Note: the PDK is modified. The flow below ran on IHP SG13G2 with a modified .lib file, in which the cells' delays, pin capacitances and power were randomly rescaled. The results are therefore not those of the original IHP SG13G2. The other PDK files (.lef, .gds, wire RC) are unchanged.

### src/rtl/nfc_read_burst_sequencer.sv
// rtl/nfc_read_burst_sequencer.sv - NAND read-burst sequencer driving RE toggles and physical-input capture
//
// Sequences one NAND data-out burst: waits for the input delay line to be ready,
// resets the capture path, issues the RE preamble, toggles RE once per 16-bit
// word, holds the capture write-enable through the postamble, then drains the
// captured stream until the last beat (or the expected word count) is seen.
//
// Ports:
//   iSystemClock, iReset                  clock, asynchronous active-high reset
//   iCMDValid / oCMDReady, iByteCount     burst request handshake and length in bytes
//   iPI_DelayReady                        delay-line calibration done
//   oPI_BufferReset, oPI_Buff_WE          capture path reset and write-enable
//   oRE                                   NAND read-enable (idle high)
//   iPI_Buff_Valid/Ready/Last             monitored capture output stream
//   oDone, oError, oBusy                  completion pulse, error pulse, activity flag
module nfc_read_burst_sequencer #(
    parameter int BufferResetCycles = 4,
    parameter int PreambleCycles    = 3,
    parameter int PostambleCycles   = 3,
    parameter int DrainTimeout      = 1023
) (
    input  logic        iSystemClock,
    input  logic        iReset,
    input  logic        iCMDValid,
    output logic        oCMDReady,
    input  logic [15:0] iByteCount,
    input  logic        iPI_DelayReady,
    output logic        oPI_BufferReset,
    output logic        oPI_Buff_WE,
    output logic        oRE,
    input  logic        iPI_Buff_Valid,
    input  logic        iPI_Buff_Ready,
    input  logic        iPI_Buff_Last,
    output logic        oDone,
    output logic        oError,
    output logic        oBusy
);

    typedef enum logic [2:0] {
        S_IDLE, S_WAITDLY, S_BUFRST, S_PREAMBLE,
        S_TOGGLE, S_POSTAMBLE, S_DRAIN, S_DONE
    } state_t;

    localparam logic [16:0] BUFRST_LEN = 17'(BufferResetCycles);
    localparam logic [16:0] PRE_LEN    = 17'(PreambleCycles);
    localparam logic [16:0] POST_LEN   = 17'(PostambleCycles);
    localparam logic [16:0] DRAIN_LIM  = 17'(DrainTimeout);

    state_t      state_q, state_d;
    // Shared phase counter; 17 bits so 2*0x8000 toggle cycles fit without wrapping.
    // In DRAIN it counts idle cycles since the last beat.
    logic [16:0] cnt_q, cnt_d;
    logic [15:0] words_q, words_d;
    logic [15:0] beats_q, beats_d;

    logic cmd_ready_q, cmd_ready_d;
    logic buf_reset_q, buf_reset_d;
    logic we_q, we_d;
    logic re_q, re_d;
    logic done_q, done_d;
    logic error_q, error_d;
    logic busy_q, busy_d;

    logic        beat;
    logic [16:0] cnt_inc;
    logic [16:0] toggle_len;
    logic [15:0] beats_inc;

    assign beat       = iPI_Buff_Valid & iPI_Buff_Ready;
    assign cnt_inc    = cnt_q + 17'd1;
    assign toggle_len = {words_q, 1'b0};
    assign beats_inc  = beats_q + 16'd1;

    always_comb begin
        state_d = state_q;
        cnt_d   = cnt_q;
        words_d = words_q;
        beats_d = beats_q;
        error_d = 1'b0;
        unique case (state_q)
            S_IDLE: begin
                if (iCMDValid) begin
                    if (iByteCount == 16'd0) begin
                        error_d = 1'b1;
                    end else begin
                        // Round odd byte counts up to whole 16-bit words.
                        words_d = {1'b0, iByteCount[15:1]} + {15'd0, iByteCount[0]};
                        state_d = S_WAITDLY;
                    end
                end
            end
            S_WAITDLY: begin
                if (iPI_DelayReady) begin
                    state_d = S_BUFRST;
                    cnt_d   = 17'd0;
                end
            end
            S_BUFRST: begin
                if (cnt_inc == BUFRST_LEN) begin
                    state_d = S_PREAMBLE;
                    cnt_d   = 17'd0;
                end else begin
                    cnt_d = cnt_inc;
                end
            end
            S_PREAMBLE: begin
                if (cnt_inc == PRE_LEN) begin
                    state_d = S_TOGGLE;
                    cnt_d   = 17'd0;
                end else begin
                    cnt_d = cnt_inc;
                end
            end
            S_TOGGLE: begin
                if (cnt_inc == toggle_len) begin
                    state_d = S_POSTAMBLE;
                    cnt_d   = 17'd0;
                end else begin
                    cnt_d = cnt_inc;
                end
            end
            S_POSTAMBLE: begin
                if (cnt_inc == POST_LEN) begin
                    state_d = S_DRAIN;
                    cnt_d   = 17'd0;
                    beats_d = 16'd0;
                end else begin
                    cnt_d = cnt_inc;
                end
            end
            S_DRAIN: begin
                // A beat wins over a timeout landing in the same cycle.
                if (beat) begin
                    cnt_d   = 17'd0;
                    beats_d = beats_inc;
                    if (iPI_Buff_Last || (beats_inc == words_q)) begin
                        state_d = S_DONE;
                    end
                end else if (cnt_inc >= DRAIN_LIM) begin
                    state_d = S_IDLE;
                    error_d = 1'b1;
                end else begin
                    cnt_d = cnt_inc;
                end
            end
            S_DONE: begin
                state_d = S_IDLE;
            end
            default: begin
                state_d = S_IDLE;
            end
        endcase
    end

    // Outputs are decoded from the next state so the registered value lines up
    // with the state it describes.
    always_comb begin
        cmd_ready_d = (state_d == S_IDLE);
        busy_d      = (state_d != S_IDLE);
        buf_reset_d = (state_d == S_BUFRST);
        we_d        = (state_d == S_TOGGLE) || (state_d == S_POSTAMBLE);
        done_d      = (state_d == S_DONE);
        re_d        = 1'b1;
        if (state_d == S_PREAMBLE) begin
            re_d = 1'b0;
        end else if (state_d == S_TOGGLE) begin
            re_d = ~cnt_d[0];
        end
    end

    always_ff @(posedge iSystemClock or posedge iReset) begin
        if (iReset) begin
            state_q     <= S_IDLE;
            cnt_q       <= 17'd0;
            words_q     <= 16'd0;
            beats_q     <= 16'd0;
            cmd_ready_q <= 1'b1;
            buf_reset_q <= 1'b1;
            we_q        <= 1'b0;
            re_q        <= 1'b1;
            done_q      <= 1'b0;
            error_q     <= 1'b0;
            busy_q      <= 1'b0;
        end else begin
            state_q     <= state_d;
            cnt_q       <= cnt_d;
            words_q     <= words_d;
            beats_q     <= beats_d;
            cmd_ready_q <= cmd_ready_d;
            buf_reset_q <= buf_reset_d;
            we_q        <= we_d;
            re_q        <= re_d;
            done_q      <= done_d;
            error_q     <= error_d;
            busy_q      <= busy_d;
        end
    end

    assign oCMDReady       = cmd_ready_q;
    assign oPI_BufferReset = buf_reset_q;
    assign oPI_Buff_WE     = we_q;
    assign oRE             = re_q;
    assign oDone           = done_q;
    assign oError          = error_q;
    assign oBusy           = busy_q;

endmodule

### config.mk
export PLATFORM = ihp-sg13g2
export DESIGN_NAME = nfc_read_burst_sequencer
export DESIGN_NICKNAME = d
export VERILOG_FILES = /design/src/rtl/nfc_read_burst_sequencer.sv
export SDC_FILE = /design/constraint.sdc
export NUM_CORES = 1
export LEC_CHECK = 0
export ABC_CLOCK_PERIOD_IN_PS = 6460
export BUFFER_PORTS_ARGS = -buffer_cell sg13g2_buf_4
export CAP_MARGIN = 10
export CORE_UTILIZATION = 55
export CTS_CLUSTER_SIZE = 5
export DETAILED_ROUTE_END_ITERATION = 8
export LIB_FILES = /design/modified/sg13g2_stdcell_typ_1p20V_25C.lib
export PLACE_DENSITY = 0.74
export SYNTH_ARGS = -nofsm -noshare
export SYNTH_HDL_FRONTEND = slang
export SYNTH_SLANG_ARGS = --single-unit
### constraint.sdc
create_clock -name iSystemClock -period 6.46 [get_ports iSystemClock]
set_input_delay 0.646 -clock iSystemClock [delete_from_list [all_inputs] [get_ports iSystemClock]]
set_output_delay 0.646 -clock iSystemClock [all_outputs]
set_load 0.02 [all_outputs]
### ihp-sg13g2_excerpts/config.mk
# Some lines of ihp-sg13g2/config.mk
# The design's config.mk overrides what is set with ?=.
export DONT_USE_CELLS += \
sg13g2_lgcp_1 \
sg13g2_sighold \
sg13g2_slgcp_1 \
sg13g2_dfrbp_2
export IO_PLACER_V ?= Metal2
export IO_PLACER_H ?= Metal3
export CORE_MARGIN ?= 17.5
export PLACE_DENSITY ?= 0.65
export MIN_ROUTING_LAYER    ?= Metal2
export MAX_ROUTING_LAYER    ?= Metal5
### ihp-sg13g2_excerpts/tech.lef
# Some lines of ihp-sg13g2/lef/sg13g2_tech.lef
LAYER Metal2
  TYPE ROUTING ;
  DIRECTION VERTICAL ;
  PITCH 0.48 ;
  WIDTH 0.20 ;
END Metal2
LAYER Metal3
  TYPE ROUTING ;
  DIRECTION HORIZONTAL ;
  PITCH 0.42 ;
  WIDTH 0.20 ;
END Metal3
LAYER Metal4
  TYPE ROUTING ;
  DIRECTION VERTICAL ;
  PITCH 0.48 ;
  WIDTH 0.20 ;
END Metal4
LAYER Metal5
  TYPE ROUTING ;
  DIRECTION HORIZONTAL ;
  PITCH 0.42 ;
  WIDTH 0.20 ;
END Metal5
# Some lines of ihp-sg13g2/lef/sg13g2_stdcell.lef
SITE CoreSite
  CLASS CORE ;
  SIZE 0.48 BY 3.78 ;
END CoreSite
### ihp-sg13g2_excerpts/setRC.tcl
# Some lines of ihp-sg13g2/setRC.tcl
# Resistance in kohm and capacitance in pF, per um of wire. Final timing uses extracted values instead.
set_layer_rc -layer Metal2 -resistance 2.53519E-03 -capacitance 1.69121E-04
set_layer_rc -layer Metal3 -resistance 1.54329E-03 -capacitance 1.82832E-04
set_layer_rc -layer Metal4 -resistance 6.31424E-04 -capacitance 1.66454E-04
set_layer_rc -layer Metal5 -resistance 6.84051E-04 -capacitance 8.57431E-05
set_wire_rc -signal -resistance 2.07259E-03 -capacitance 1.73072E-04
set_wire_rc -clock -resistance 2.48603E-03 -capacitance 1.44812E-04
### ihp-sg13g2_excerpts/modified/cells.lib
/* modified .lib: these are not the original PDK's values */
/* An excerpt, not the whole library; the values are the modified ones that the flow read. It holds,
   for a selection of cell families, the type with the most instances after synthesis of run 1. Some
   cells of the worst setup path after synthesis of run 1 are included. Some of that path's arcs
   have their delay table, with only the index points near the path's slews and loads. Of an arc's
   conditions, only those that set its delay on the path are kept. Further tables are examples, with
   their first few index points only. Everything else is left out. */
/* /design/modified/sg13g2_stdcell_typ_1p20V_25C.lib (modified) */
library (sg13g2_stdcell_typ_1p20V_25C) {
  delay_model : table_lookup;
  capacitive_load_unit (1,pf);
  leakage_power_unit : "1pW";
  time_unit : "1ns";
  voltage_unit : "1V";
  nom_voltage : 1.2;
  power_lut_template (POWER_7x7ds1) {
    variable_1 : input_transition_time;
    variable_2 : total_output_net_capacitance;
  }
  lu_table_template (TIMING_DELAY_7x7ds1) {
    variable_1 : input_net_transition;
    variable_2 : total_output_net_capacitance;
  }
  power_lut_template (passive_POWER_7x1ds1) {
    variable_1 : input_transition_time;
  }
  cell (sg13g2_a21oi_1) {
    area : 9.072;
    cell_leakage_power : 129.359;
    pin (Y) {
      direction : "output";
      function : "!((A1*A2)+B1)";
      timing () {
        related_pin : "A1";
        timing_sense : negative_unate;
        timing_type : combinational;
        cell_rise (TIMING_DELAY_7x7ds1) {
          index_1 ("0.0186, 0.0966");
          index_2 ("0.001, 0.0234");
          values ( \
            "0.0375282, 0.142962", \
            "0.0581182, 0.16893" \
          );
        }
      }
    }
    pin (A1) {
      direction : "input";
      capacitance : 0.00443046;
    }
    pin (A2) {
      direction : "input";
      capacitance : 0.00448275;
    }
    pin (B1) {
      direction : "input";
      capacitance : 0.00423109;
    }
  }
  cell (sg13g2_and2_1) {
    area : 9.072;
    cell_leakage_power : 187.15;
    pin (X) {
      direction : "output";
      function : "(A*B)";
    }
    pin (A) {
      direction : "input";
      capacitance : 0.00355958;
    }
    pin (B) {
      direction : "input";
      capacitance : 0.00355057;
    }
  }
  cell (sg13g2_and4_1) {
    area : 14.5152;
    pin (X) {
      direction : "output";
      function : "(A*B*C*D)";
      timing () {
        related_pin : "D";
        timing_sense : positive_unate;
        timing_type : combinational;
        cell_rise (TIMING_DELAY_7x7ds1) {
          index_1 ("0.0966, 0.174, 0.3294");
          index_2 ("0.001, 0.0234");
          values ( \
            "0.204495, 0.306035", \
            "0.229539, 0.332355", \
            "0.268043, 0.374165" \
          );
        }
      }
    }
    pin (A) {
      direction : "input";
      capacitance : 0.00331768;
    }
    pin (B) {
      direction : "input";
      capacitance : 0.00349411;
    }
    pin (C) {
      direction : "input";
      capacitance : 0.00348767;
    }
    pin (D) {
      direction : "input";
      capacitance : 0.00349881;
    }
  }
  cell (sg13g2_buf_1) {
    area : 7.2576;
    cell_leakage_power : 113.627;
    pin (X) {
      direction : "output";
      function : "A";
      timing () {
        related_pin : "A";
        timing_sense : positive_unate;
        timing_type : combinational;
        cell_rise (TIMING_DELAY_7x7ds1) {
          index_1 ("0.0186, 0.0966");
          index_2 ("0.001, 0.0234, 0.039");
          values ( \
            "0.0472159, 0.109549, 0.150946", \
            "0.0788256, 0.141767, 0.183231" \
          );
        }
      }
    }
    pin (A) {
      direction : "input";
      capacitance : 0.002535;
    }
  }
  cell (sg13g2_dfrbpq_1) {
    area : 48.9888;
    cell_leakage_power : 781.089;
    pin (Q) {
      direction : "output";
      function : "IQ";
      timing () {
        related_pin : "CLK";
        timing_sense : non_unate;
        timing_type : rising_edge;
        cell_rise (TIMING_DELAY_7x7ds1) {
          index_1 ("0.0186, 0.0966, 0.174");
          index_2 ("0.001, 0.0234");
          values ( \
            "0.217274, 0.307963", \
            "0.269497, 0.360986", \
            "0.305177, 0.396498" \
          );
        }
      }
    }
    pin (CLK) {
      direction : "input";
      capacitance : 0.00293586;
      internal_power () {
        rise_power (passive_POWER_7x1ds1) {
          index_1 ("0.0186, 0.0966");
          values ( \
            "0.0100526, 0.00970106" \
          );
        }
      }
    }
    pin (D) {
      direction : "input";
      capacitance : 0.0015048;
    }
    pin (RESET_B) {
      direction : "input";
      capacitance : 0.00539186;
    }
    ff (IQ,IQN) {
      clear : "RESET_B'";
      clocked_on : "CLK";
      next_state : "D";
    }
  }
  cell (sg13g2_inv_1) {
    area : 5.4432;
    cell_leakage_power : 120.336;
    pin (Y) {
      direction : "output";
      function : "!(A)";
      timing () {
        related_pin : "A";
        timing_sense : negative_unate;
        timing_type : combinational;
        cell_rise (TIMING_DELAY_7x7ds1) {
          index_1 ("0.0186, 0.0966");
          index_2 ("0.001, 0.0234");
          values ( \
            "0.01748, 0.0721624", \
            "0.0338584, 0.108272" \
          );
        }
      }
    }
    pin (A) {
      direction : "input";
      capacitance : 0.00401443;
    }
  }
  cell (sg13g2_mux2_1) {
    area : 18.144;
    cell_leakage_power : 290.68;
    pin (X) {
      direction : "output";
      function : "(!S*A0)+(S*A1)";
      timing () {
        related_pin : "A0";
        timing_sense : positive_unate;
        timing_type : combinational;
        cell_rise (TIMING_DELAY_7x7ds1) {
          index_1 ("0.0186, 0.0966, 0.174");
          index_2 ("0.001, 0.0234");
          values ( \
            "0.0590995, 0.111927", \
            "0.0856657, 0.138743", \
            "0.103744, 0.157489" \
          );
        }
      }
    }
    pin (A0) {
      direction : "input";
      capacitance : 0.00375374;
    }
    pin (A1) {
      direction : "input";
      capacitance : 0.00389422;
    }
    pin (S) {
      direction : "input";
      capacitance : 0.00681792;
    }
  }
  cell (sg13g2_nand2_1) {
    area : 7.2576;
    cell_leakage_power : 152.742;
    pin (Y) {
      direction : "output";
      function : "!(A*B)";
      internal_power () {
        related_pin : "B";
        rise_power (POWER_7x7ds1) {
          index_1 ("0.0186, 0.0966, 0.174");
          index_2 ("0.001, 0.0234");
          values ( \
            "0.0017647, 0.00189817", \
            "0.00162669, 0.00177502", \
            "0.00173194, 0.00171923" \
          );
        }
      }
    }
    pin (A) {
      direction : "input";
      capacitance : 0.00352083;
    }
    pin (B) {
      direction : "input";
      capacitance : 0.00363331;
    }
  }
  cell (sg13g2_nand3_1) {
    area : 9.072;
    pin (Y) {
      direction : "output";
      function : "!(A*B*C)";
      timing () {
        related_pin : "C";
        timing_sense : negative_unate;
        timing_type : combinational;
        cell_fall (TIMING_DELAY_7x7ds1) {
          index_1 ("0.0966, 0.174");
          index_2 ("0.001, 0.0234");
          values ( \
            "0.0870375, 0.234951", \
            "0.104883, 0.262692" \
          );
        }
      }
    }
    pin (A) {
      direction : "input";
      capacitance : 0.00351332;
    }
    pin (B) {
      direction : "input";
      capacitance : 0.00367158;
    }
    pin (C) {
      direction : "input";
      capacitance : 0.00363459;
    }
  }
  cell (sg13g2_nor2_1) {
    area : 7.2576;
    cell_leakage_power : 100.337;
    pin (Y) {
      direction : "output";
      function : "!(A+B)";
    }
    pin (A) {
      direction : "input";
      capacitance : 0.00307109;
    }
    pin (B) {
      direction : "input";
      capacitance : 0.00294825;
    }
  }
  cell (sg13g2_nor2_2) {
    area : 10.8864;
    pin (Y) {
      direction : "output";
      function : "!(A+B)";
      timing () {
        related_pin : "B";
        timing_sense : negative_unate;
        timing_type : combinational;
        cell_rise (TIMING_DELAY_7x7ds1) {
          index_1 ("0.0966, 0.174");
          index_2 ("0.001, 0.0234");
          values ( \
            "0.0686079, 0.177212", \
            "0.0826542, 0.214945" \
          );
        }
      }
    }
    pin (A) {
      direction : "input";
      capacitance : 0.00586135;
    }
    pin (B) {
      direction : "input";
      capacitance : 0.00566036;
    }
  }
  cell (sg13g2_o21ai_1) {
    area : 9.072;
    cell_leakage_power : 246.948;
    pin (Y) {
      direction : "output";
      function : "!((A1+A2)*B1)";
      timing () {
        related_pin : "A2";
        timing_sense : negative_unate;
        timing_type : combinational;
        cell_rise (TIMING_DELAY_7x7ds1) {
          index_1 ("0.0186, 0.0966");
          index_2 ("0.001, 0.0234");
          values ( \
            "0.068426, 0.253146", \
            "0.10284, 0.294831" \
          );
        }
      }
      internal_power () {
        related_pin : "B1";
        rise_power (POWER_7x7ds1) {
          index_1 ("0.0186, 0.0966, 0.174");
          index_2 ("0.001, 0.0234");
          values ( \
            "0.00144996, 0.00188966", \
            "0.00131865, 0.00168758", \
            "0.0014456, 0.00156373" \
          );
        }
      }
    }
    pin (A1) {
      direction : "input";
      capacitance : 0.00337155;
    }
    pin (A2) {
      direction : "input";
      capacitance : 0.0033406;
    }
    pin (B1) {
      direction : "input";
      capacitance : 0.00320963;
    }
  }
  cell (sg13g2_or2_1) {
    area : 9.072;
    cell_leakage_power : 179.236;
    pin (X) {
      direction : "output";
      function : "(A+B)";
      timing () {
        related_pin : "A";
        timing_sense : positive_unate;
        timing_type : combinational;
        cell_rise (TIMING_DELAY_7x7ds1) {
          index_1 ("0.0186, 0.0966");
          index_2 ("0.001, 0.0234");
          values ( \
            "0.0620034, 0.134575", \
            "0.102883, 0.176031" \
          );
        }
      }
    }
    pin (A) {
      direction : "input";
      capacitance : 0.00306125;
    }
    pin (B) {
      direction : "input";
      capacitance : 0.00284843;
    }
  }
  cell (sg13g2_xnor2_1) {
    area : 14.5152;
    cell_leakage_power : 235.668;
    pin (Y) {
      direction : "output";
      function : "!(A^B)";
    }
    pin (A) {
      direction : "input";
      capacitance : 0.00674615;
    }
    pin (B) {
      direction : "input";
      capacitance : 0.00610597;
    }
  }
  cell (sg13g2_xor2_1) {
    area : 14.5152;
    pin (X) {
      direction : "output";
      function : "(A^B)";
      timing () {
        related_pin : "B";
        timing_sense : positive_unate;
        timing_type : combinational;
        when : "!A";
        cell_fall (TIMING_DELAY_7x7ds1) {
          index_1 ("0.0186, 0.0966");
          index_2 ("0.001, 0.0234, 0.039");
          values ( \
            "0.086632, 0.151807, 0.189462", \
            "0.12003, 0.186751, 0.224728" \
          );
        }
      }
    }
    pin (A) {
      direction : "input";
      capacitance : 0.00689432;
    }
    pin (B) {
      direction : "input";
      capacitance : 0.00616273;
    }
  }
}
# results with the modified .lib
# Use of the excerpt's cells after synthesis of run 1
# synth_cells_by_type
cell_type	count	area_um2
nand2_1	64	464.5
o21ai_1	60	544.3
dfrbpq_1	59	2890.3
buf_1	41	297.6
nand3_1	29	263.1
nor2_1	28	203.2
xnor2_1	27	391.9
a21oi_1	24	217.7
inv_1	21	114.3
xor2_1	19	275.8
or2_1	12	108.9
and2_1	10	90.7
and4_1	8	116.1
mux2_1	6	108.9
nor2_2	1	10.9
other types (18)	169	1949.8
total	578	8048.0

# Cell delays on the worst setup path before layout of run 1
# Ideal clock, no wire load.
# synth_launch
path_kind	in2reg
port_arrival_ns	0.6460
# synth_arcs
cell_type	arc	edges	input_transition_ns	load_cap_pF	cell_delay_ns	out_arrival_ns
nand4_1	D->Y	rise->fall	0.0000	0.0179	0.2207	0.8667
nor3_2	B->Y	fall->rise	0.2371	0.0173	0.2582	1.1249
and4_1	D->X	rise->rise	0.2172	0.0137	0.2990	1.4239
nand3_1	C->Y	rise->fall	0.0990	0.0116	0.1577	1.5816
nor2_2	B->Y	fall->rise	0.1272	0.0175	0.1611	1.7427
nand3_1	C->Y	rise->fall	0.1392	0.0061	0.1315	1.8742
xor2_1	B->X	fall->fall	0.0864	0.0032	0.1221	1.9963
o21ai_1	A2->Y	fall->rise	0.0552	0.0015	0.0887	2.0850
# synth_path_end
t_arrival_ns	2.0850
required_time_ns	6.2768
setup_slack_ns	4.1918

# results with the modified .lib
==> reports/summary.txt, run 1 <==
Status - finished, violations left
Failing checks - fanout limit
Final-report max-slew violation count - 0
Via count of the first global-routing pass - 4121
Count of placed standard cells in the final layout, fillers left out - 620
Hold wc startpoint - cnt_q[5]$_DFFE_PP0P_
Synth warn - 1
TritonCTS Buffers - 17
Half-perimeter wire length after placement - 11900 µm
Clock slew seen by the registers of the worst setup and hold paths - 0.03 ns
Metal3 capacity usage during global routing - 13.8%
Post-CTS Repair Setup Buffers - 0
Period utilization - 43.2%
Total overflow reported by the global router - 0
Critical Path Fanout Max - 8
Top FF cell, synth - dfrbpq_1
Maximum resistive drop on vdd - 2.16 mV
Wire length of the first global-routing pass - 25000 µm
Floorplan row count - 31
Slowest library cell on the worst path - dfrbpq_1
Grt peak-use layer - Metal2
Unique cell type count in the Yosys netlist - 33
Worst hold path endpoint - cnt_q[5]$_DFFE_PP0P_
Total setup violations reported at the end of the flow - 0
Number of hold-slack violations in the final timing report - 0
Area added between synthesis and finish - 8.79%
Path type of the worst min-delay path - reg -> reg
Global Route Usage Sum - 8.82%
Fin crit period - 2.79 ns
Total via count in the routed design - 4169
Number of levels the H-tree was split into - 4
Total number of tap cells - 0
Total Die Area - 24300 µm²
Number of max-fanout violations in the final report - 1
Number of remaining DRC errors - 0
Number of maximum-capacitance constraint violations - 0
Leak pwr - 432 nW
Hold Path Cell Cnt - 1
Port buffer count - 29
CTS Root Cell - buf_4
Kind of capture point of the worst setup path - flop
Via/cell ratio - 6.72
Register bit count reported by yosys - 59
CTS Hold Buffers Added - 0
Global routing Metal4 resource utilization - 0.244%
Antenna diode count - 0
Largest net degree at the start of global routing - 17
Fraction of final layout cells sized beyond drive strength 1 - 9.52%
Fmax achieved - 358 MHz
Clock Sinks - 59
Antenna-violating nets left - 0
Routing usage on Metal2 - 22.2%
Unrepaired setup endpoints after global routing - no
Final Wtd Congestion - 0.520
I/O Pins - 30
Syn nets - 601
Area of the placeable core - 14100 µm²
Reg2reg setup slack - 3.67 ns
Largest incremental delay on the critical path - 0.37 ns
Vert. Die Dim - 156 µm
Category of the most critical setup path - reg -> reg
Avg Synthesized Cell Area - 13.9 µm²
Crit Reg-Reg Startpoint - cnt_q[0]$_DFF_PP0_
Effective utilization at floorplan - 57.0%
Violation count after the first detailed-route iteration - 302
Crit path required time - 6.62 ns
Count of TritonRoute iterations in the first routing pass - 4
Worst-margin pin slew - 0.525 ns
Filler cell count - 767
Number of cells traversed by the worst register-to-register path - 10
Worst R2R End - cnt_q[2]$_DFFE_PP0P_
Number of buffer and inverter instances along the worst setup path - 2
Cells after Synth - 578
Maximum buffer depth of the clock tree - 2
Sequence of cells on the critical path - nand4_1 -> buf_1 -> nor4_2 -> xnor2_1 -> nand2_1 -> or4_1 -> o21ai_1 -> buf_1 -> a221oi_1 -> or3_1
Placed Area - 8320 µm²
Clock tree from TritonCTS - done
Synthesized cell area - 8050 µm²
Number of cells in the design after placement - 598
Number of antenna violations at the first check in global routing - 0
Seq/Total Area, Yosys - 35.9%
Width of the chip - 156 µm
Total wire length - 15100 µm
Startpoint Class - flop
Remaining max-slew budget at the tightest pin - 79.1%
Worst path most repeated cell - buf_1
Ratio of total power to cell area - 167 nW/µm²
Net count, final - 640
WL per Instance - 24.4 µm
Count of instances resized after the clock tree is built - 0
Insertion delay of the later-clocked pin in the worst-skew pair - 0.33 ns
Final setup skew - 0.00315 ns
Total power consumption of the routed design - 0.00146 W
Arrival time of data at the critical path endpoint - 2.95 ns
Summed area of non-filler cells in the final layout - 8760 µm²
TNS Setup - 0 ns
Cell family with the largest share of critical-path delay - simple AND/OR/NAND/NOR gates
==> logic make-up after synthesis <==
group,Yosys count,share of synthesized area (%)
DFF,59,35.9
buffers and inverters,79,7.71
muxes,6,1.35
and+or+nand+nor,255,29.7
xor gates and xnor gates,46,8.30
AOI/OAI and AO/OA,133,17.0
==> worst reg2reg max path: stages (launching register included) <==
cell and delay, ns:
dfrbpq_1 0.37, nand4_1 0.37, buf_1 0.22, nor4_2 0.33, xnor2_1 0.17, nand2_1 0.10
or4_1 0.27, o21ai_1 0.29, buf_1 0.23, a221oi_1 0.10, or3_1 0.19
==> state kept, by name, indices dropped and copies added (netlist names) <==
name and cells:
oDone 1, oError 1, oPI_Buff_WE 1, oRE 1, oPI_BufferReset 1, beats_q 16, state_q 3, oCMDReady 1
words_q 16, oBusy 1, cnt_q 17
==> cells in the mapped netlist, types with 7 or more instances <==
cell      instances  area (µm²)
and4_1            8         116
nand4_1          16         174
and2_1           10        90.7
buf_2            12         109
inv_1            21         114
nor4_1           15         163
dfrbpq_1         59        2890
nand3_1          29         263
or3_1             8         102
buf_1            41         298
nor2_1           28         203
xnor2_1          27         392
a221oi_1          7         102
a21oi_1          24         218
xor2_1           19         276
o21ai_1          60         544
nand2b_1         16         145
nor3_1           14         127
nand2_1          64         464
a21o_1           22         279
or2_1            12         109
nor2b_1          13         118
a22oi_1          18         195
==> cells in the final DEF (no fill, tap or decap), types with 16 or more instances in the layout <==
| master | Yosys | routed |
|---|---|---|
| buf_8 | 3 | 16 |
| nand2b_1 | 16 | 16 |
| nand2_1 | 64 | 64 |
| xor2_1 | 19 | 19 |
| nand4_1 | 16 | 16 |
| a22oi_1 | 18 | 18 |
| o21ai_1 | 60 | 60 |
| xnor2_1 | 27 | 27 |
| nor2_1 | 28 | 28 |
| nand3_1 | 29 | 29 |
| buf_1 | 41 | 49 |
| buf_4 | 2 | 30 |
| inv_1 | 21 | 21 |
| dfrbpq_1 | 59 | 59 |
| a21oi_1 | 24 | 24 |
| a21o_1 | 22 | 22 |
==> cell type report <==
| type | count | area, µm² | share of cell area (%) |
|---|---|---|---|
| clock buffer | 22 | 437 | 4.99 |
| sequential | 59 | 2890 | 33.0 |
| multi-input combinational | 440 | 4540 | 51.8 |
| timing repair buffer | 78 | 777 | 8.87 |
| inverter | 21 | 114 | 1.31 |
==> through the flow <==
stage                     util, %  hold WS (ns)  setup slack, ns
after floorplan                 -         0.394             4.19
after global placement       58.9         0.397             3.83
after detailed placement     58.9         0.407             3.74
after CTS                    62.0         0.418             3.71
after global routing         62.0         0.440             3.44
final                        62.0         0.419             3.67
==> how the worst max path moves through the flow <==
stage / startpoint / to / slack [ns] / cells after the start
finish: cnt_q[0]$_DFF_PP0_ / cnt_q[2]$_DFFE_PP0P_ / 3.67 / 10
detailed placement: cnt_q[0]$_DFF_PP0_ / cnt_q[2]$_DFFE_PP0P_ / 3.74 / 10
global placement: cnt_q[0]$_DFF_PP0_ / cnt_q[2]$_DFFE_PP0P_ / 3.83 / 10
floorplan: iByteCount[2] / words_q[14]$_DFFE_PP0P_ / 4.19 / 8
global route: cnt_q[0]$_DFF_PP0_ / cnt_q[2]$_DFFE_PP0P_ / 3.44 / 10
CTS: cnt_q[0]$_DFF_PP0_ / cnt_q[2]$_DFFE_PP0P_ / 3.71 / 10
==> routing by layer <==
| layer | part of all wire (%) | routed length [µm] | vias up |
|---|---|---|---|
| Metal5 | 0 | 0 | - |
| Metal4 | 6.0 | 910 | 0 |
| Metal3 | 45 | 6760 | 166 |
| Metal2 | 49 | 7450 | 1856 |
| Metal1 | - | - | 2147 |
==> where the power goes <==
part | switching, W | internal [W]
Sequential | 0.0000966 | 0.000572
Combinational | 0.000308 | 0.000220
Clock | 0.000116 | 0.000151
Note: power is estimated with default switching activity, not from simulation.
==> run 2, diff against run 1 <==
Settings changed: ABC_AREA set to 1, ABC_CLOCK_PERIOD_IN_PS 6460 to 2200, PLACE_DENSITY 0.74 to 0.78.
Clock period 6.46 ns to 2.2 ns, I/O delays scaled along.
# results with the modified .lib
==> reports/summary.txt, run 2 <==
Remaining max-slew budget at the tightest pin - 71.9%
Final-report max-slew violation count - 0
Total number of tap cells - 0
Synth warn - 1
Number of antenna violations at the first check in global routing - 0
Critical Path Fanout Max - 4
Fraction of final layout cells sized beyond drive strength 1 - 18.0%
Port buffer count - 29
Category of the most critical setup path - reg -> reg
Kind of capture point of the worst setup path - flop
Period utilization - 120%
WL per Instance - 20.8 µm
Combinational family with the most area after synthesis - simple AND/OR/NAND/NOR gates
CTS Hold Buffers Added - 0
Via/cell ratio - 5.81
Cell types with the highest counts after synthesis - nand2_1, inv_1, dfrbpq_1
Worst hold path endpoint - words_q[12]$_DFFE_PP0P_
Sequence of cells on the critical path - nand2_2 -> nor2_2 -> nand4_1 -> nor2_2 -> buf_2 -> nand4_1 -> inv_1 -> buf_1 -> nand4_1 -> xnor2_1 -> nor2_2 -> nand4_1 -> inv_2 -> nand2_2 -> o21ai_1 -> buf_2 -> nand3b_1 -> o21ai_1
Floorplan row count - 29
Width of the chip - 149 µm
Via count of the first global-routing pass - 4172
Xor/xnor share of the synthesized area - 7.55%
Worst path most repeated cell - nand4_1
Largest reg by FF count - cnt_q
Yosys top cell by area - dfrbpq_1
Largest registers ranked by flip-flop count - cnt_q (17), beats_q (16), words_q (16)
Number of maximum-capacitance constraint violations - 0
Final setup skew - 0.00545 ns
Largest incremental delay on the critical path - 0.27 ns
Number of flip-flops in the largest register - 17
Number of cells traversed by the worst register-to-register path - 18
Half-perimeter wire length after placement - 11500 µm
Clock Sinks - 59
Slowest library cell on the worst path - dfrbpq_2
Net count, final - 780
Wire length of the first global-routing pass - 24700 µm
Vert. Die Dim - 149 µm
Syn nets - 568
Avg Synthesized Cell Area - 13.0 µm²
Register bit count reported by yosys - 59
Sequential cell area - 2900 µm²
Failing checks - fanout limit, setup timing
Number of levels the H-tree was split into - 4
Clock slew seen by the registers of the worst setup and hold paths - 0.03 ns
Most frequently used cell type in the post-synthesis netlist - nand2_1
Total overflow reported by the global router - 0
Clock tree from TritonCTS - done
Total via count in the routed design - 4413
Maximum resistive drop on vdd - 5.92 mV
Antenna-violating nets left - 0
Path type of the worst min-delay path - in -> reg
Violation count after the first detailed-route iteration - 488
Area of the placeable core - 12400 µm²
Simple-Gate Fraction of Synth Area - 30.7%
Maximum buffer depth of the clock tree - 2
Top cells by area in the synthesized netlist - dfrbpq_1, nand2_1, inv_1
Arrival time of data at the critical path endpoint - 2.76 ns
Startpoint Class - flop
Global Route Usage Sum - 9.81%
Number of remaining DRC errors - 0
Complex-gate fraction of the synthesized area - 10.4%
Post-synthesis mux area share - 0.255%
Hold wc startpoint - iByteCount[13]
I/O Pins - 30
Unrepaired setup endpoints after global routing - yes
Area added between synthesis and finish - 33.5%
Post-place setup slack - -0.376 ns
Synthesized cell area - 7110 µm²
Total power consumption of the routed design - 0.00402 W
Cell family with the largest share of critical-path delay - simple AND/OR/NAND/NOR gates
Highest-count cells in the layout ignoring fill and taps - buf_1, nand2_1, inv_1
Crit Reg-Reg Startpoint - cnt_q[3]$_DFFE_PP0P_
Min setup slack post-route - -0.437 ns
Unique cell type count in the Yosys netlist - 27
Fmax achieved - 379 MHz
Yosys top cell area share - 40.7%
Most common library cell in the layout ignoring fill and taps - buf_1
Count of TritonRoute iterations in the first routing pass - 5
Ratio of total power to cell area - 424 nW/µm²
CTS Root Cell - buf_4
Status - finished, violations left
Leak pwr - 311 nW
Total wire length - 15800 µm
Number of buffer and inverter instances along the worst setup path - 5
Crit path required time - 2.32 ns
Final Wtd Congestion - 0.578
Footprint of the multi-input gates - 3620 µm²
Total Die Area - 22100 µm²
Fin crit period - 2.64 ns
Cells after Synth - 545
Number of hold-slack violations in the final timing report - 0
Seq/Total Area, Yosys - 40.7%
Worst-margin pin slew - 0.706 ns
TritonCTS Buffers - 17
Insertion delay of the later-clocked pin in the worst-skew pair - 0.34 ns
Worst R2R End - beats_q[13]$_DFFE_PP0P_
Effective utilization at floorplan - 57.2%
Number of max-fanout violations in the final report - 1
Total setup violations reported at the end of the flow - 42
Antenna diode count - 0
Largest net degree at the start of global routing - 17
Filler cell count - 532
Reg2reg setup slack - -0.44 ns
Hold Path Cell Cnt - 3
Top FF cell, synth - dfrbpq_1
run 2: changes by cell type after synthesis, sizes merged, moves of 15 or more:
cell	previous run	this run
inv	21	98
a22oi	18	3
xor2	19	3
nand2	64	113
buf	58	15
nand3	29	50
o21ai	60	36
run 2: kinds of logic after synthesis:
logic type                after synthesis
muxes                                   1
xor gates and xnor gates               37
and+or+nand+nor                       258
AOI/OAI and AO/OA                      77
buffers and inverters                 113
DFF                                    59
run 2: layout make-up:
class / count / area share, %
repair buffers: 208 / 21.0
flip-flops and latches: 59 / 30.6
multi-input cells: 373 / 38.1
inverters: 98 / 5.72
clock buffers: 22 / 4.61
run 2: worst max-delay path by stage:
stage,from,endpoint,slack (ns),cells past startpoint
after floorplan,cnt_q[0]$_DFF_PP0_,beats_q[12]$_DFFE_PP0P_,-0.49,19
after CTS,cnt_q[1]$_DFFE_PP0P_,beats_q[13]$_DFFE_PP0P_,-0.32,19
after detailed placement,cnt_q[3]$_DFFE_PP0P_,beats_q[13]$_DFFE_PP0P_,-0.38,17
final,cnt_q[3]$_DFFE_PP0P_,beats_q[13]$_DFFE_PP0P_,-0.44,18
after global placement,cnt_q[2]$_DFFE_PP0P_,beats_q[10]$_DFFE_PP0P_,-0.31,18
after global routing,cnt_q[0]$_DFF_PP0_,beats_q[13]$_DFFE_PP0P_,-0.69,20
run 2: per-stage QoR:
step / hold slack (ns) / area (µm²) / util [%] / TNS [ns] / cells
floorplan: 0.371 / 7150 / - / -16.37 / 545
global placement: 0.406 / 8530 / 68.7 / -10.02 / 701
detailed placement: 0.414 / 8530 / 68.7 / -12.52 / 701
CTS: 0.113 / 9290 / 74.8 / -9.84 / 749
global route: 0.0981 / 9490 / 76.4 / -24.95 / 760
finish: 0.125 / 9490 / 76.4 / -15.35 / 760
run 2: what timing repair did:
action / in CTS / in global routing
endpoints found under the setup margin: 43 / 43
pin swaps: 18 / 20
resized for setup: 28 / 22
setup buffers: 34 / 58
run 2: worst reg2reg max path: cells and delay by family, from the launching register on:
kind | cells | stage delay [ns]
xor+xnor | 1 | 0.17
compound gates | 2 | 0.22
flops | 1 | 0.27
simple gates | 10 | 1.28
buf+inv | 5 | 0.47
run 2: layer usage:
metal   vias to the layer above  wire length, µm  GRT usage, %
Metal1                     2221                -             -
Metal2                     1963             8210          25.5
Metal3                      227             6310          14.5
Metal4                        2             1280         0.563
Metal5                        -                3             0
run 2: where the power goes:
part           switching [W]  internal, W  total, W
clock               0.000339     0.000444  0.000783
combinational       0.000865     0.000589   0.00145
sequential          0.000147      0.00164   0.00178
==> run 3, diff against run 2 <==
==> constraint.sdc (replaced) <==
create_clock -name iSystemClock -period 2.2 [get_ports iSystemClock]
set_input_delay 0.44 -clock iSystemClock [delete_from_list [all_inputs] [get_ports iSystemClock]]
set_output_delay 0.44 -clock iSystemClock [all_outputs]
set_load 0.02 [all_outputs]
# results with the modified .lib
==> reports/summary.txt, run 3 (synthesis results as in run 2) <==
Min setup slack post-route - -0.478 ns
Wire length of the first global-routing pass - 25900 µm
TritonCTS Buffers - 17
Final-report max-slew violation count - 0
Maximum buffer depth of the clock tree - 2
Effective utilization at floorplan - 57.2%
Final Wtd Congestion - 0.561
Fin crit period - 2.68 ns
Count of TritonRoute iterations in the first routing pass - 4
Floorplan row count - 29
Number of antenna violations at the first check in global routing - 0
Largest net degree at the start of global routing - 17
Via count of the first global-routing pass - 4221
Startpoint Class - flop
Total number of tap cells - 0
Category of the most critical setup path - reg -> reg
Highest-count cells in the layout ignoring fill and taps - buf_1, inv_1, nand2_1
Worst hold slack across all endpoints - 0.349 ns
Filler cell count - 505
Number of levels the H-tree was split into - 4
Sequence of cells on the critical path - nand2_2 -> nor2_2 -> nand4_1 -> nor2_2 -> nand4_1 -> inv_1 -> nand3_1 -> buf_2 -> xor2_1 -> nand2_2 -> nor2_2 -> nand4_1 -> inv_2 -> nand2_2 -> o21ai_1 -> buf_8 -> buf_8 -> nand3b_1 -> o21ai_1
Number of hold-slack violations in the final timing report - 0
Total Die Area - 22100 µm²
I/O Pins - 30
Insertion delay of the later-clocked pin in the worst-skew pair - 0.33 ns
Clock Sinks - 59
Area of the placeable core - 12400 µm²
Number of max-fanout violations in the final report - 1
Remaining max-slew budget at the tightest pin - 71.7%
Fmax achieved - 373 MHz
Kind of capture point of the worst setup path - flop
Top routing layer used - Metal4
Arrival time of data at the critical path endpoint - 2.81 ns
Slowest library cell on the worst path - dfrbpq_2
Global Route Usage Sum - 10.4%
Number of flip-flops in the largest register - 17
Failing checks - fanout limit, setup timing
Fraction of final layout cells sized beyond drive strength 1 - 18.7%
Port buffer count - 29
Width of the chip - 149 µm
Path type of the worst min-delay path - in -> reg
CTS Hold Buffers Added - 0
Antenna-violating nets left - 0
Crit path required time - 2.33 ns
Routed wire length on Metal3 - 6770 µm
CTS Root Cell - buf_4
Clock tree from TritonCTS - done
Critical Path Fanout Max - 8
Status - finished, violations left
Largest registers ranked by flip-flop count - cnt_q (17), beats_q (16), words_q (16)
Fraction of the core area covered by cells at the end of the flow - 79.9%
Total setup violations reported at the end of the flow - 45
Antenna diode count - 0
Clock slew seen by the registers of the worst setup and hold paths - 0.03 ns
Area added between synthesis and finish - 39.6%
Ratio of total power to cell area - 405 nW/µm²
Routed wire length on Metal4 - 1770 µm
Net count, final - 839
Worst-margin pin slew - 0.711 ns
Total via count in the routed design - 4750
Total overflow reported by the global router - 0
Most common library cell in the layout ignoring fill and taps - buf_1
Maximum resistive drop on vdd - 10.0 mV
Vert. Die Dim - 149 µm
Detailed-routing wirelength on Metal2 - 8850 µm
Largest reg by FF count - cnt_q
Final setup skew - 0.00447 ns
Largest incremental delay on the critical path - 0.26 ns
Via/cell ratio - 5.80
Leak pwr - 290 nW
Unrepaired setup endpoints after global routing - yes
Period utilization - 122%
Total wire length - 17400 µm
Number of remaining DRC errors - 0
WL per Instance - 21.2 µm
Violation count after the first detailed-route iteration - 415
Number of maximum-capacitance constraint violations - 0
Half-perimeter wire length after placement - 11900 µm
run 3: cell count changes in the layout (fill, tap and decap cells not counted), sizes merged:
cell	previous run	this run
buf	230	289
run 3: worst paths after layout:
check	slack (ns)	startpoint	cells past startpoint	to
setup / recovery	-0.48	cnt_q[3]$_DFFE_PP0P_	19	beats_q[5]$_DFFE_PP0P_
hold / removal	0.35	iByteCount[9]	3	words_q[8]$_DFFE_PP0P_
setup reg to reg	-0.48	cnt_q[3]$_DFFE_PP0P_	19	beats_q[5]$_DFFE_PP0P_
hold reg to reg	0.43	words_q[5]$_DFFE_PP0P_	2	words_q[5]$_DFFE_PP0P_
max in group asynchronous	1.13	iReset	4	beats_q[4]$_DFFE_PP0P_
min in group asynchronous	0.50	iReset	2	cnt_q[13]$_DFFE_PP0P_
run 3: area by class of cell:
class	instances	area [µm²]	area share, %
Timing Repair Buffer	267	2380	24.0
Inverter	98	546	5.50
Multi-Input combinational cell	373	3660	36.9
Clock buffer	22	437	4.41
Sequential cell	59	2900	29.2
run 3: per-stage QoR:
stage | power (W) | worst slack [ns] | instances | cell area [µm²] | TNS, ns
after floorplan | 0.00264 | -0.492 | 545 | 7160 | -16.68
after global placement | 0.00302 | -0.338 | 711 | 8580 | -10.92
after detailed placement | 0.00307 | -0.414 | 711 | 8580 | -14.95
after CTS | 0.00392 | -0.309 | 763 | 9370 | -10.45
after global routing | 0.00424 | -0.674 | 819 | 9920 | -25.92
final | 0.00402 | -0.478 | 819 | 9920 | -15.86
run 3: timing repair:
action / CTS / global route
gates cloned: 0 / 0
pin swaps: 15 / 46
hold endpoints to repair: 0 / 0
setup buffers: 34 / 73
endpoints found under the setup margin: 43 / 47
gates resized for setup: 32 / 35
run 3: critical path: cells and delay by family (launching register included):
family / cells / cell delay [ns]
compound gates: 2 / 0.22
flops: 1 / 0.26
buf+inv: 5 / 0.50
xor+xnor: 1 / 0.13
simple gates: 11 / 1.38
run 3: layer usage:
layer | up-vias | GRT usage (%)
Metal5 | - | 0
Metal4 | 0 | 1.00
Metal3 | 271 | 14.2
Metal2 | 2137 | 28.0
Metal1 | 2342 | -
run 3: power breakdown:
group / internal [W] / total [W] / switching [W]
Combinational: 0.000566 / 0.00145 / 0.000887
Sequential: 0.00164 / 0.00179 / 0.000149
Clock: 0.000443 / 0.000781 / 0.000337
